File: config.mk
export PLATFORM = asap7
export DESIGN_NAME = bridge_sequencer
export DESIGN_NICKNAME = d
export VERILOG_FILES = /design/src/rtl/bridge_sequencer.sv
export SDC_FILE = /design/constraint.sdc
export NUM_CORES = 1
export LEC_CHECK = 0
export BUFFER_PORTS_ARGS = -buffer_cell BUFx2_ASAP7_75t_R
export CAP_MARGIN = 10
export CORE_UTILIZATION = 31
export CORNER = BC
export DETAILED_ROUTE_END_ITERATION = 8
export GPL_ROUTABILITY_DRIVEN = 0
export PLACE_DENSITY = 0.6
export SYNTH_ARGS = -nofsm -noshare
export SYNTH_HDL_FRONTEND = slang
export SYNTH_SLANG_ARGS = --single-unit
File: constraint.sdc
# times in ps, capacitances in fF
create_clock -name MClk -period 775 [get_ports MClk]
set_clock_uncertainty 10 [all_clocks]
set_input_delay 116.25 -clock MClk [delete_from_list [all_inputs] [get_ports MClk]]
set_output_delay 116.25 -clock MClk [all_outputs]
set_load 0.5 [all_outputs]
File: src/rtl/bridge_sequencer.sv
// H-bridge start-up sequencer: IDLE -> bootstrap PRECHARGE -> RUN, latched FAULT, plus a
// dead-time configuration handshake. Define BRIDGE_SEQ_FAULT_SYNC_EN to add a 2-flop FaultN synchronizer.
module bridge_sequencer #(
   parameter int BIT_WIDTH = 16,
   parameter int DT_RESET  = 10
) (
   input  logic                 MClk,
   input  logic                 RstN,
   input  logic                 Enable,
   input  logic                 FaultN,
   input  logic                 FaultClr,
   input  logic                 PeriodStart,
   input  logic                 PwmIn,
   input  logic [BIT_WIDTH-1:0] PrechargeCount,
   input  logic [BIT_WIDTH-1:0] CfgDeadTime,
   input  logic                 CfgValid,
   output logic                 CfgReady,
   output logic [1:0]           SPDT,
   output logic [BIT_WIDTH-1:0] DeadTimeCount,
   output logic [1:0]           State,
   output logic                 Running
);

   localparam logic [1:0] ST_IDLE  = 2'b00;
   localparam logic [1:0] ST_PRE   = 2'b01;
   localparam logic [1:0] ST_RUN   = 2'b10;
   localparam logic [1:0] ST_FAULT = 2'b11;

   localparam logic [BIT_WIDTH-1:0] DT_INIT = BIT_WIDTH'(DT_RESET);
   localparam logic [BIT_WIDTH-1:0] CNT_ONE = BIT_WIDTH'(1);

   logic fault;

`ifdef BRIDGE_SEQ_FAULT_SYNC_EN
   logic faultn_p0;
   logic faultn_p1;

   // Two-stage synchronizer; idles at 1 so reset never looks like a fault.
   always_ff @(posedge MClk or negedge RstN) begin
      if (!RstN) begin
         faultn_p0 <= 1'b1;
         faultn_p1 <= 1'b1;
      end else begin
         faultn_p0 <= FaultN;
         faultn_p1 <= faultn_p0;
      end
   end

   assign fault = ~faultn_p1;
`else
   assign fault = ~FaultN;
`endif

   logic [1:0]           state_q;
   logic [1:0]           state_d;
   logic [BIT_WIDTH-1:0] pre_cnt_q;
   logic [BIT_WIDTH-1:0] pre_cnt_d;
   logic [1:0]           spdt_q;
   logic [1:0]           spdt_d;
   logic                 pre_done;

   assign pre_done = (pre_cnt_q >= PrechargeCount);

   always_comb begin
      state_d   = state_q;
      pre_cnt_d = pre_cnt_q;
      case (state_q)
         ST_IDLE: begin
            pre_cnt_d = '0;
            if (fault)       state_d = ST_FAULT;
            else if (Enable) state_d = ST_PRE;
         end
         ST_PRE: begin
            if (fault)                          state_d = ST_FAULT;
            else if (!Enable)                   state_d = ST_IDLE;
            else if (PeriodStart && pre_done)   state_d = ST_RUN;
            else if (!pre_done)                 pre_cnt_d = pre_cnt_q + CNT_ONE;
         end
         ST_RUN: begin
            if (fault)        state_d = ST_FAULT;
            else if (!Enable) state_d = ST_IDLE;
         end
         default: begin
            if (FaultClr && !fault) state_d = ST_IDLE;
         end
      endcase
   end

   // Drive SPDT from the next state so it changes on the same edge as State; 11 is unreachable.
   always_comb begin
      case (state_d)
         ST_PRE:  spdt_d = 2'b01;
         ST_RUN:  spdt_d = {PwmIn, ~PwmIn};
         default: spdt_d = 2'b00;
      endcase
   end

   always_ff @(posedge MClk or negedge RstN) begin
      if (!RstN) begin
         state_q   <= ST_IDLE;
         pre_cnt_q <= '0;
         spdt_q    <= 2'b00;
      end else begin
         state_q   <= state_d;
         pre_cnt_q <= pre_cnt_d;
         spdt_q    <= spdt_d;
      end
   end

   logic                 pend_vld;
   logic [BIT_WIDTH-1:0] pend_val;
   logic                 cfg_ready_q;
   logic [BIT_WIDTH-1:0] dt_cnt_q;
   logic                 accept;
   logic                 commit;

   assign accept = CfgValid & cfg_ready_q;
   // Pending is only set after the accepting edge, so a same-cycle PeriodStart cannot commit it.
   assign commit = pend_vld & (((state_q == ST_PRE) || (state_q == ST_RUN)) ? PeriodStart : 1'b1);

   always_ff @(posedge MClk or negedge RstN) begin
      if (!RstN) begin
         pend_vld    <= 1'b0;
         cfg_ready_q <= 1'b0;
         dt_cnt_q    <= DT_INIT;
      end else begin
         if (accept)      pend_vld <= 1'b1;
         else if (commit) pend_vld <= 1'b0;
         if (commit)      dt_cnt_q <= pend_val;
         cfg_ready_q <= ~accept & ~pend_vld;
      end
   end

   always_ff @(posedge MClk) begin
      if (accept) pend_val <= CfgDeadTime;
   end

   assign CfgReady      = cfg_ready_q;
   assign SPDT          = spdt_q;
   assign DeadTimeCount = dt_cnt_q;
   assign State         = state_q;
   assign Running       = (state_q == ST_RUN);

endmodule

File: asap7_excerpts/config.mk
# From asap7/config.mk (excerpt)
# The design's config.mk overrides what is set with ?=.
export DONT_USE_CELLS          = *x1p*_ASAP7* *xp*_ASAP7*
export DONT_USE_CELLS          += SDF* ICG*
export IO_PLACER_H             ?= M4
export IO_PLACER_V             ?= M5
export PLACE_DENSITY ?= 0.60
export MIN_ROUTING_LAYER       ?= M2
export MIN_CLK_ROUTING_LAYER   ?= M4
export MAX_ROUTING_LAYER       ?= M7
File: asap7_excerpts/tech.lef
# From asap7/lef/asap7_tech_1x_201209.lef (excerpt)
LAYER M1
  TYPE ROUTING ;
  DIRECTION VERTICAL ;
  PITCH 0.036 ;
  WIDTH 0.018 ;
END M1
LAYER M2
  TYPE ROUTING ;
  DIRECTION HORIZONTAL ;
  WIDTH 0.018 ;
  PITCH 0.045 0.036 ;
END M2
LAYER M3
  TYPE ROUTING ;
  DIRECTION VERTICAL ;
  PITCH 0.036 ;
  WIDTH 0.018 ;
END M3
LAYER M4
  TYPE ROUTING ;
  DIRECTION HORIZONTAL ;
  PITCH 0.048 ;
  WIDTH 0.024 ;
END M4
LAYER M5
  TYPE ROUTING ;
  DIRECTION VERTICAL ;
  PITCH 0.048 ;
  WIDTH 0.024 ;
END M5
LAYER M6
  TYPE ROUTING ;
  DIRECTION HORIZONTAL ;
  PITCH 0.064 ;
  WIDTH 0.032 ;
END M6
LAYER M7
  TYPE ROUTING ;
  DIRECTION VERTICAL ;
  PITCH 0.064 ;
  WIDTH 0.032 ;
  TYPE ROUTING ;
  DIRECTION VERTICAL ;
END M7
# From asap7/lef/asap7sc7p5t_28_R_1x_220121a.lef (excerpt)
SITE asap7sc7p5t
  CLASS CORE ;
  SIZE 0.054 BY 0.270 ;
END asap7sc7p5t
File: asap7_excerpts/setRC.tcl
# From asap7/setRC.tcl (excerpt)
# kohm/um and fF/um, for estimates until the routed wires are extracted.
set_layer_rc -layer M2 -resistance 4.62311E-02 -capacitance 1.84542E-01
set_layer_rc -layer M3 -resistance 3.63251E-02 -capacitance 1.53955E-01
set_layer_rc -layer M4 -resistance 2.03083E-02 -capacitance 1.89434E-01
set_layer_rc -layer M5 -resistance 1.93005E-02 -capacitance 1.71593E-01
set_layer_rc -layer M6 -resistance 1.18619E-02 -capacitance 1.76146E-01
set_layer_rc -layer M7 -resistance 1.25311E-02 -capacitance 1.47030E-01
set_wire_rc -signal -resistance 3.23151E-02 -capacitance 1.73323E-01
set_wire_rc -clock -resistance 5.13971E-02 -capacitance 1.44549E-01
File: asap7_excerpts/cells.lib
/* Excerpt of the cell library that the flow read, with its values unchanged. Cells: for some kinds
   of gate, the type with the most total area after synthesis of run 1. It also covers part of the
   worst setup path after layout of run 1. Some of that path's arcs have their delay table, with
   only the index points near the path's slews and loads. Of an arc's conditions, only those that
   set its delay on the path are kept. Units and nominal conditions, the same in each file, are
   given once. Other cells, attributes and tables are omitted. */
/* asap7/lib/NLDM/asap7sc7p5t_AO_RVT_FF_nldm_211120.lib.gz */
library (asap7sc7p5t_AO_RVT_FF_nldm_211120) {
  delay_model : table_lookup;
  capacitive_load_unit (1,ff);
  leakage_power_unit : "1pW";
  time_unit : "1ps";
  voltage_unit : "1V";
  nom_temperature : 0;
  nom_voltage : 0.77;
  operating_conditions (PVT_0P77V_0C) {
    process : 1;
    temperature : 0;
    voltage : 0.77;
  }
  lu_table_template (delay_template_7x7_x1) {
    variable_1 : input_net_transition;
    variable_2 : total_output_net_capacitance;
  }
  cell (AO221x2_ASAP7_75t_R) {
    area : 0.16038;
    pin (Y) {
      direction : output;
      function : "(A1 * A2) + (B1 * B2) + (C)";
      max_capacitance : 92.16;
      timing () {
        related_pin : "A2";
        timing_sense : positive_unate;
        timing_type : combinational;
        when : "(A1 * !B1 * !B2 * !C)";
        cell_rise (delay_template_7x7_x1) {
          index_1 ("20, 40, 80");
          index_2 ("1.44, 2.88");
          values ( \
            "26.6359, 29.5339", \
            "30.2291, 33.1518", \
            "36.05, 39.053" \
          );
        }
      }
    }
    pin (A1) {
      direction : input;
      capacitance : 0.523944;
    }
    pin (A2) {
      direction : input;
      capacitance : 0.489429;
    }
    pin (B1) {
      direction : input;
      capacitance : 0.570629;
    }
    pin (B2) {
      direction : input;
      capacitance : 0.537131;
    }
    pin (C) {
      direction : input;
      capacitance : 0.533998;
    }
  }
}
/* asap7/lib/NLDM/asap7sc7p5t_INVBUF_RVT_FF_nldm_220122.lib.gz */
library (asap7sc7p5t_INVBUF_RVT_FF_nldm_211120) {
  lu_table_template (delay_template_7x7_x1) {
    variable_1 : input_net_transition;
    variable_2 : total_output_net_capacitance;
  }
  cell (BUFx2_ASAP7_75t_R) {
    area : 0.0729;
    pin (Y) {
      direction : output;
      function : "A";
      max_capacitance : 92.16;
      timing () {
        related_pin : "A";
        timing_sense : positive_unate;
        timing_type : combinational;
        cell_rise (delay_template_7x7_x1) {
          index_1 ("5, 10");
          index_2 ("1.44, 2.88, 5.76");
          values ( \
            "12.833, 15.1458, 19.2469", \
            "14.375, 16.6819, 20.7855" \
          );
        }
      }
    }
    pin (A) {
      direction : input;
      capacitance : 0.577042;
    }
  }
}
/* asap7/lib/NLDM/asap7sc7p5t_OA_RVT_FF_nldm_211120.lib.gz */
library (asap7sc7p5t_OA_RVT_FF_nldm_211120) {
  cell (OA21x2_ASAP7_75t_R) {
    area : 0.10206;
    leakage_power () {
      value : 118.393;
    }
    pin (Y) {
      direction : output;
      function : "(A1 * B) + (A2 * B)";
      max_capacitance : 92.16;
    }
    pin (A1) {
      direction : input;
      capacitance : 0.618357;
    }
    pin (A2) {
      direction : input;
      capacitance : 0.64849;
    }
    pin (B) {
      direction : input;
      capacitance : 0.636321;
    }
  }
}
/* asap7/lib/NLDM/asap7sc7p5t_SIMPLE_RVT_FF_nldm_211120.lib.gz */
library (asap7sc7p5t_SIMPLE_RVT_FF_nldm_250407) {
  lu_table_template (delay_template_7x7) {
    variable_1 : input_net_transition;
    variable_2 : total_output_net_capacitance;
  }
  cell (AND2x2_ASAP7_75t_R) {
    area : 0.08748;
    pin (Y) {
      direction : output;
      function : "(A * B)";
      max_capacitance : 92.16;
      timing () {
        related_pin : "B";
        timing_sense : positive_unate;
        timing_type : combinational;
        cell_rise (delay_template_7x7) {
          index_1 ("20, 40, 80");
          index_2 ("5.76, 11.52");
          values ( \
            "25.5252, 33.439", \
            "29.1523, 37.1895", \
            "33.8191, 41.8233" \
          );
        }
      }
    }
    pin (A) {
      direction : input;
      capacitance : 0.565527;
    }
    pin (B) {
      direction : input;
      capacitance : 0.577011;
    }
  }
  cell (NOR2x1_ASAP7_75t_R) {
    area : 0.08748;
    cell_leakage_power : 45.8729;
    leakage_power () {
      value : 45.8729;
    }
    pin (Y) {
      direction : output;
      function : "(!A * !B)";
      max_capacitance : 46.08;
    }
    pin (A) {
      direction : input;
      capacitance : 1.08944;
    }
    pin (B) {
      direction : input;
      capacitance : 1.10419;
    }
  }
  cell (OR5x1_ASAP7_75t_R) {
    area : 0.11664;
    pin (Y) {
      direction : output;
      function : "(A) + (B) + (C) + (D) + (E)";
      max_capacitance : 46.08;
      timing () {
        related_pin : "A";
        timing_sense : positive_unate;
        timing_type : combinational;
        cell_fall (delay_template_7x7) {
          index_1 ("10, 20");
          index_2 ("0.72, 1.44");
          values ( \
            "25.8202, 29.002", \
            "28.3299, 31.511" \
          );
        }
      }
    }
    pin (A) {
      direction : input;
      capacitance : 0.56734;
    }
    pin (B) {
      direction : input;
      capacitance : 0.522478;
    }
    pin (C) {
      direction : input;
      capacitance : 0.520474;
    }
    pin (D) {
      direction : input;
      capacitance : 0.52088;
    }
    pin (E) {
      direction : input;
      capacitance : 0.561649;
    }
  }
  cell (XNOR2x2_ASAP7_75t_R) {
    area : 0.16038;
    pin (Y) {
      direction : output;
      function : "(A * B) + (!A * !B)";
      max_capacitance : 92.16;
      timing () {
        related_pin : "B";
        timing_sense : negative_unate;
        timing_type : combinational;
        when : "!A";
        cell_fall (delay_template_7x7) {
          index_1 ("10, 20");
          index_2 ("1.44, 2.88");
          values ( \
            "25.7601, 28.3497", \
            "27.6704, 30.2613" \
          );
        }
      }
    }
    pin (A) {
      direction : input;
      capacitance : 1.08224;
    }
    pin (B) {
      direction : input;
      capacitance : 1.01434;
    }
  }
}
/* asap7/lib/NLDM/asap7sc7p5t_SEQ_RVT_FF_nldm_220123.lib */
library (asap7sc7p5t_SEQ_RVT_FF_nldm_220123) {
  cell (DFFASRHQNx1_ASAP7_75t_R) {
    area : 0.37908;
    leakage_power () {
      value : 190.671;
    }
    pin (QN) {
      direction : output;
      function : "IQN";
      max_capacitance : 46.08;
    }
    pin (CLK) {
      direction : input;
      capacitance : 0.503152;
    }
    pin (D) {
      direction : input;
      capacitance : 0.623429;
    }
    pin (RESETN) {
      direction : input;
      capacitance : 0.802909;
    }
    pin (SETN) {
      direction : input;
      capacitance : 1.16446;
    }
    ff (IQN,IQNN) {
      clear : "!SETN";
      clocked_on : "CLK";
      next_state : "!D";
      preset : "!RESETN";
    }
  }
}
# --- Use of the excerpt's cells after synthesis of run 1 ---
synth_cells_by_type:
  columns: ["lib_cell", "count", "area_um2"]
  rows:
  - ["DFFASRHQNx1", 38, 14.405]
  - ["NOR2x1", 26, 2.274]
  - ["OA21x2", 22, 2.245]
  - ["AND2x2", 16, 1.400]
  - ["XNOR2x2", 8, 1.283]
  - ["BUFx2", 10, 0.729]
  - ["OR5x1", 5, 0.583]
  - ["AO221x2", 1, 0.160]
  - ["other types (25)", 169, 18.006]
  - ["all cells", 295, 41.086]

# --- Worst setup path after layout of run 1, arc by arc ---
# With extracted wires. A load is pins plus wire; the timer also models wire resistance, so a delay can differ from the table's value at that load.
layout_launch:
  path_kind: "input to register"
  port_arrival_ps: 116.2
layout_path_arcs:
  columns: ["lib_cell", "arc", "edges", "input_wire_delay_ps", "input_transition_ps", "fanout", "load_fF", "arc_delay_ps", "t_out_ps"]
  rows:
  - ["BUFx2", "A->Y", "rise->rise", 0.0, 0.1, 2, 2.49, 12.9, 129.2]
  - ["XNOR2x2", "B->Y", "rise->fall", 0.2, 10.7, 2, 1.31, 25.6, 155.0]
  - ["OR5x1", "C->Y", "fall->fall", 0.1, 8.4, 2, 1.54, 33.9, 188.9]
  - ["OR5x1", "A->Y", "fall->fall", 0.2, 16.0, 1, 0.77, 27.5, 216.7]
  - ["AO21x2", "B->Y", "fall->fall", 0.1, 11.4, 6, 5.46, 25.3, 242.1]
  - ["NAND2x1", "A->Y", "fall->rise", 0.8, 19.0, 7, 6.24, 27.1, 269.9]
  - ["AND2x2", "B->Y", "rise->rise", 0.6, 44.0, 8, 5.87, 29.4, 299.8]
  - ["AO221x2", "A2->Y", "rise->rise", 1.2, 23.0, 1, 0.66, 25.6, 326.7]
layout_capture:
  arrival_ps: 326.7
  t_required_ps: 796.8
  path_slack_ps: 470.1

==> metrics.cfg, run 1 <==
[run_status]
status=finished, final reports clean

[yosys]
netlist_instances=295
synth_top_area_share_pct=35.1
syn-cell-area_um2=41.1
yosysUniqueCellTypes=33
seq_area_frac_synth_pct=46.4
syn_avg_cell_area_um2=0.139
ys_seq_elements=54
yosysTopAreaCell=DFFASRHQNx1
ys_warn_count=1
yosys-top-cells-area=DFFASRHQNx1 (35%), DFFHQNx1 (11%), NOR2x1 (5.5%), OA21x2 (5.5%), AO21x1 (4.9%)

[run]
drv_cap=0

[power_and_ir_drop]
seq_power_share_pct=48.6
power_switching_uw=94.1
netSwitchingFraction_pct=31.0
pwr-share-comb_pct=31.9
peakVddDrop_mv=2.05
clockPowerShare_pct=19.5
p_per_area_nw_per_um2=6080
power_leakage_nw=24.9
cellInternalPower_uw=209

[setup_path]
cpPeakStageDelay_ps=34
cpMostUsedCell=OR5x1
cp_slowest_cell=OR5x1
required_ps=797
reg2reg_slack_ps=485
cp_max_fo=8
r2r-start=State[1]$_DFF_PN0_
crit_chain=BUFx2, XNOR2x2, OR5x1, OR5x1, AO21x2, NAND2x1, AND2x2, AO221x2
rr_worst_depth=6
worst_setup_path_start_kind=input pin
end_kind=flop
cp_data_arrival_time_ps=327
timing.rr.end=DeadTimeCount[10]$_DFFE_PN0P_
path_class=in -> reg

[clock_network]
cts-resized-gates=0
root_buffer=BUFx4
cts_sinks=54
cts_tree=built
cts_buffers=5
cts_hold_buffers=0
cts_max_path_buffers=2
cts_setup_buffers=0
insertion_delay_ps=45
h-tree-depth=2
clk_pin_slew_ps=24

[floorplan]
core_um2=130
die_h_um=13.5
rows=42
dieArea_um2=183
die_w_um=13.5
start_util_pct=31.6
pin_count=62

[sta]
finalSetupTns_ps=0
hold_viol_final=0
rsz0062_at_grt=false
slew_violations=0
setup_violations=0
max_slew_margin_pct=37.7
finalCritPeriodShare_pct=39.3
clock.fmax_mhz=3280
layout_min_cycle_time_ps=305
worst_slew_pin_slew_ps=199

[placement]
portBuffers=61
post_dp_cell_area_um2=48.8
place_hpwl_um=585
placed_cells=466

[detailed_routing]
drc=0
detail_route.wl_per_cell_um=1.62
wl_um=768
ant_nets=0
vias_per_cell=6.14
drt_iter0_drc=67
vias=2911
first_pass_iters=4

[layout]
fin_area_um2=49.9
layout_commonest_cell=BUFx2
final_cell_mix=BUFx2 (61), INVx1 (40), DFFASRHQNx1 (38), TIEHIx1 (38), NOR2x1 (26)
drive_gt1_share_pct=34.6
fin_nets=429
nFillCells=658
n_antenna_cell=0
fin_cells=474
syn2layout_area_growth_pct=21.4

[grt]
grt_pass1_wl_um=1270
grt.total_usage_pct=5.37
grt_pass1_vias=2816
grt_overflow=0
grt_max_degree=39

[min_path]
hold_end=DeadTimeCount[11]$_DFFE_PN0P_
min_from=pend_val[11]$_DFFE_PP_
hold_class=reg -> reg
holdPathStages=2

## final cells by class
cell class / count / area [um2] / share of cell area [%]
multi-input cells: 189 / 19.4 / 38.9
repair buffers: 61 / 4.45 / 8.92
flip-flops and latches: 54 / 19.1 / 38.2
clock inverters: 2 / 0.394 / 0.789
well taps: 84 / 2.45 / 4.91
inverters: 40 / 1.75 / 3.51
clock buffers: 6 / 0.685 / 1.37
tie cells: 38 / 1.66 / 3.33
## cell families (layout without fill, tap and decap cells)
kind of cell               count (synthesis)  after routing  synth area share (%)
AOI/OAI and AO/OA                         71             71                  18.9
xor gates and xnor gates                   9              9                  3.55
other                                      1             38                 0.106
and+or+nand+nor                          105            105                  23.5
DFF                                       54             54                  46.4
adders and majority gates                  4              4                  1.28
buffers and inverters                     51            109                  6.25
## critical path, delay by kind of cell
| family | cells | cell delay (ps) |
|---|---|---|
| and+or+nand+nor | 4 | 118 |
| buffers and inverters | 1 | 13 |
| AOI/OAI and AO/OA | 2 | 51 |
| xor gates and xnor gates | 1 | 26 |
## stage by stage
step                      power [mW]  util, %  setup slack (ps)  hold WS [ps]
after global routing           0.315     38.4               466          36.6
after floorplan                0.216        -               454          34.8
after global placement         0.247     37.6               429          35.3
after detailed placement       0.248     37.6               424          35.7
final                          0.303     38.4               470          33.9
after CTS                      0.305     38.4               471          34.2
## power by group through the flow
stage	clock network [mW]	logic (mW)	registers, mW
2_1_floorplan	0	0.0674	0.149
3_3_place_gp	0	0.0963	0.151
3_5_place_dp	0	0.0970	0.151
4_1_cts	0.0602	0.0977	0.148
5_1_grt	0.0627	0.103	0.149
6_report	0.0592	0.0965	0.147
## synth_stat cells, drive strengths merged
master	n
OR5	5
BUF	11
MAJ	4
AOI21	5
NOR2	27
AO221	7
AND2	17
AO21	24
DFFHQN	16
AND3	14
AND4	5
NAND2	22
INV	40
OA211	3
OA22	3
OR3	3
TIEHI	1
AND5	1
DFFASRHQN	38
OAI21	3
XNOR2	9
OR4	6
AO22	2
OR2	5
OA21	22
AO211	1
AOI211	1
## layer usage
layer  GRT usage, %  wire length (um)
M2             11.9               308
M3             10.3               344
M6                0                 0
M7                0                 0
M5             2.45                55
M4             1.79                59
## state kept, by name, indices dropped and copies added (netlist names)
register,count
CfgReady,1
DeadTimeCount,16
SPDT,2
State,2
pend_val,16
pend_vld,1
pre_cnt_q,16
## worst max path at each step
stage,startpoint,endpoint,cells past startpoint
final,PrechargeCount[15],pre_cnt_q[14]$_DFFE_PN0P_,8
after CTS,PrechargeCount[15],pre_cnt_q[14]$_DFFE_PN0P_,8
after detailed placement,PrechargeCount[15],pre_cnt_q[14]$_DFFE_PN0P_,8
after global placement,PrechargeCount[15],pre_cnt_q[14]$_DFFE_PN0P_,8
after floorplan,PrechargeCount[15],pre_cnt_q[14]$_DFFE_PN0P_,7
after global routing,PrechargeCount[15],pre_cnt_q[14]$_DFFE_PN0P_,8
Note: power is estimated with default switching activity, not from simulation.
==> run 2, diff against run 1 <==
--- a/config.mk
+++ b/config.mk
@@ -11,7 +11,7 @@
 export CORNER = BC
 export DETAILED_ROUTE_END_ITERATION = 8
 export GPL_ROUTABILITY_DRIVEN = 0
-export PLACE_DENSITY = 0.6
+export PLACE_DENSITY = 0.62
 export SYNTH_ARGS = -nofsm -noshare
 export SYNTH_HDL_FRONTEND = slang
 export SYNTH_SLANG_ARGS = --single-unit
==> constraint.sdc (replaced) <==
# times in ps, capacitances in fF
create_clock -name MClk -period 260 [get_ports MClk]
set_clock_uncertainty 10 [all_clocks]
set_input_delay 39 -clock MClk [delete_from_list [all_inputs] [get_ports MClk]]
set_output_delay 39 -clock MClk [all_outputs]
set_load 0.5 [all_outputs]
==> run 2 against run 1 <==
Effect of this change:
- critical path depth is 1 lower
- via count is 5.7% higher
- sequential cell count stayed put
- critical endpoint unchanged
- cell area is 7.7% higher
- combinational power grew to 3.2 times the previous value
- global-route usage is 0.40 points higher
- hold slack worse by 31 ps
- register-to-register slack worse by 480 ps
- sequential power grew to 2.9 times the previous value
- routed wire length is 7.0% higher
- largest power group unchanged
==> metrics.cfg, run 2 (synthesis gave the netlist of run 1 again) <==
[run_status]
status=finished, final reports clean

[grt]
grt.total_usage_pct=5.77
grt_pass1_vias=2946
grt_pass1_wl_um=1330
grt_max_degree=33
grt_overflow=0

[clock_network]
insertion_delay_ps=46
cts_buffers=5
cts_max_path_buffers=2
cts_tree=built
clk_pin_slew_ps=23
root_buffer=BUFx4
cts_sinks=54
h-tree-depth=2

[setup_path]
path_class=reg -> reg
worst_setup_path_start_kind=flop
crit_chain=OR5x1, OR4x1, OR5x1, NOR2x2, AND2x4, AND3x1, AO221x2
cpMostUsedCell=OR5x1
cp_max_fo=4
cp_top_family=simple AND/OR/NAND/NOR gates
r2r-start=pre_cnt_q[4]$_DFFE_PN0P_
cpPeakStageDelay_ps=53
end_kind=flop
crit_buf_inv=0
cp_slowest_cell=DFFASRHQNx1
cp_data_arrival_time_ps=276
required_ps=282
critPathLaunch=pre_cnt_q[4]$_DFFE_PN0P_

[detailed_routing]
detail_route.wl_per_cell_um=1.58
ant_nets=0
wl_m3_um=371
vias=3077
drc=0
first_pass_iters=4
drt_iter0_drc=29
m2_length_um=332
wl_um=822
vias_per_cell=5.93
m4_length_um=80

[layout]
fin_nets=474
syn2layout_area_growth_pct=30.7
layout_commonest_cell=BUFx2
final_cell_mix=BUFx2 (84), INVx1 (40), DFFASRHQNx1 (38), TIEHIx1 (38), NOR2x1 (26)
fin_area_um2=53.7
n_antenna_cell=0
drive_gt1_share_pct=41.6

[sta]
clock.fmax_mhz=3940
hold_viol_final=0
setup_violations=0
slew_violations=0
layout_min_cycle_time_ps=254
max_slew_margin_pct=66.1
finalCritPeriodShare_pct=97.5
fin_hold_ws_ps=2.66
fin_ws_ps=6.38
worst_slew_pin_slew_ps=109

[floorplan]
die_h_um=13.5
core_um2=130
start_util_pct=31.6
dieArea_um2=183
rows=42
die_w_um=13.5
pin_count=62

[min_path]
hold_class=in -> reg
min_from=CfgValid

[power_and_ir_drop]
power_leakage_nw=29.1
p_per_area_nw_per_um2=17100
peakVddDrop_mv=3.86
total_power_uw=920

[placement]
pre_cts_slack_ps=4.30
portBuffers=61
place_hpwl_um=620
post_dp_cell_area_um2=50.4

[run]
drv_cap=0

[run 2: layout make-up]
| type | count | area (um2) |
|---|---|---|
| clock buffers | 6 | 0.685 |
| tie cells | 38 | 1.66 |
| flip-flops and latches | 54 | 19.1 |
| clock inverters | 2 | 0.394 |
| fillers | 640 | 76.1 |
| repair buffers | 106 | 8.11 |
| multi-input cells | 189 | 19.6 |
| well taps | 84 | 2.45 |
| inverters | 40 | 1.75 |
[run 2: stage by stage]
step | utilization [%] | cells | setup TNS [ps]
4_1_cts | 41.0 | 515 | 0
3_3_place_gp | 38.8 | 484 | 0
6_report | 41.4 | 519 | 0
5_1_grt | 41.4 | 519 | -0.480
3_5_place_dp | 38.8 | 484 | 0
2_1_floorplan | - | 332 | -0.873
[run 2: timing repair]
| item | in CTS | in global routing |
|---|---|---|
| endpoints found under the setup margin | 0 | 9 |
| setup buffers | 0 | 4 |
| endpoints found under the hold margin | 32 | 0 |
| resized for setup | 0 | 3 |
| hold buffers | 23 | 0 |
[run 2: final timing paths]
path | endpoint | slack (ps) | cells after the start
worst max-delay path | pre_cnt_q[14]$_DFFE_PN0P_ | 6 | 7
worst min-delay path | CfgReady$_DFF_PN0_ | 3 | 3
worst max register to register | pre_cnt_q[14]$_DFFE_PN0P_ | 6 | 7
worst min register to register | DeadTimeCount[3]$_DFFE_PN1P_ | 35 | 2
max in group asynchronous | pre_cnt_q[13]$_DFFE_PN0P_ | 184 | 5
min in group asynchronous | DeadTimeCount[1]$_DFFE_PN1P_ | 8 | 4
[run 2: routing by layer]
metal  up-vias  track usage [%]  share of wire [%]
M1        1227                -                  -
M2        1660             12.8                 40
M3         160             11.1                 45
M4          30             2.23                9.7
M5           0             2.31                4.5
M6           0                0                  0
M7           -                0                  0
[run 2: tightest hold or removal path: stages]
cell and delay [ps]:
BUFx2 11, NAND2x1 8, AND2x2 14
[run 2: power breakdown]
group	leakage [nW]	internal, mW	total, mW	switching [mW]
Combinational	21.7	0.172	0.309	0.137
Sequential	6.72	0.392	0.433	0.0412
Clock	0.676	0.0698	0.177	0.107
Total	29.1	0.634	0.920	0.286
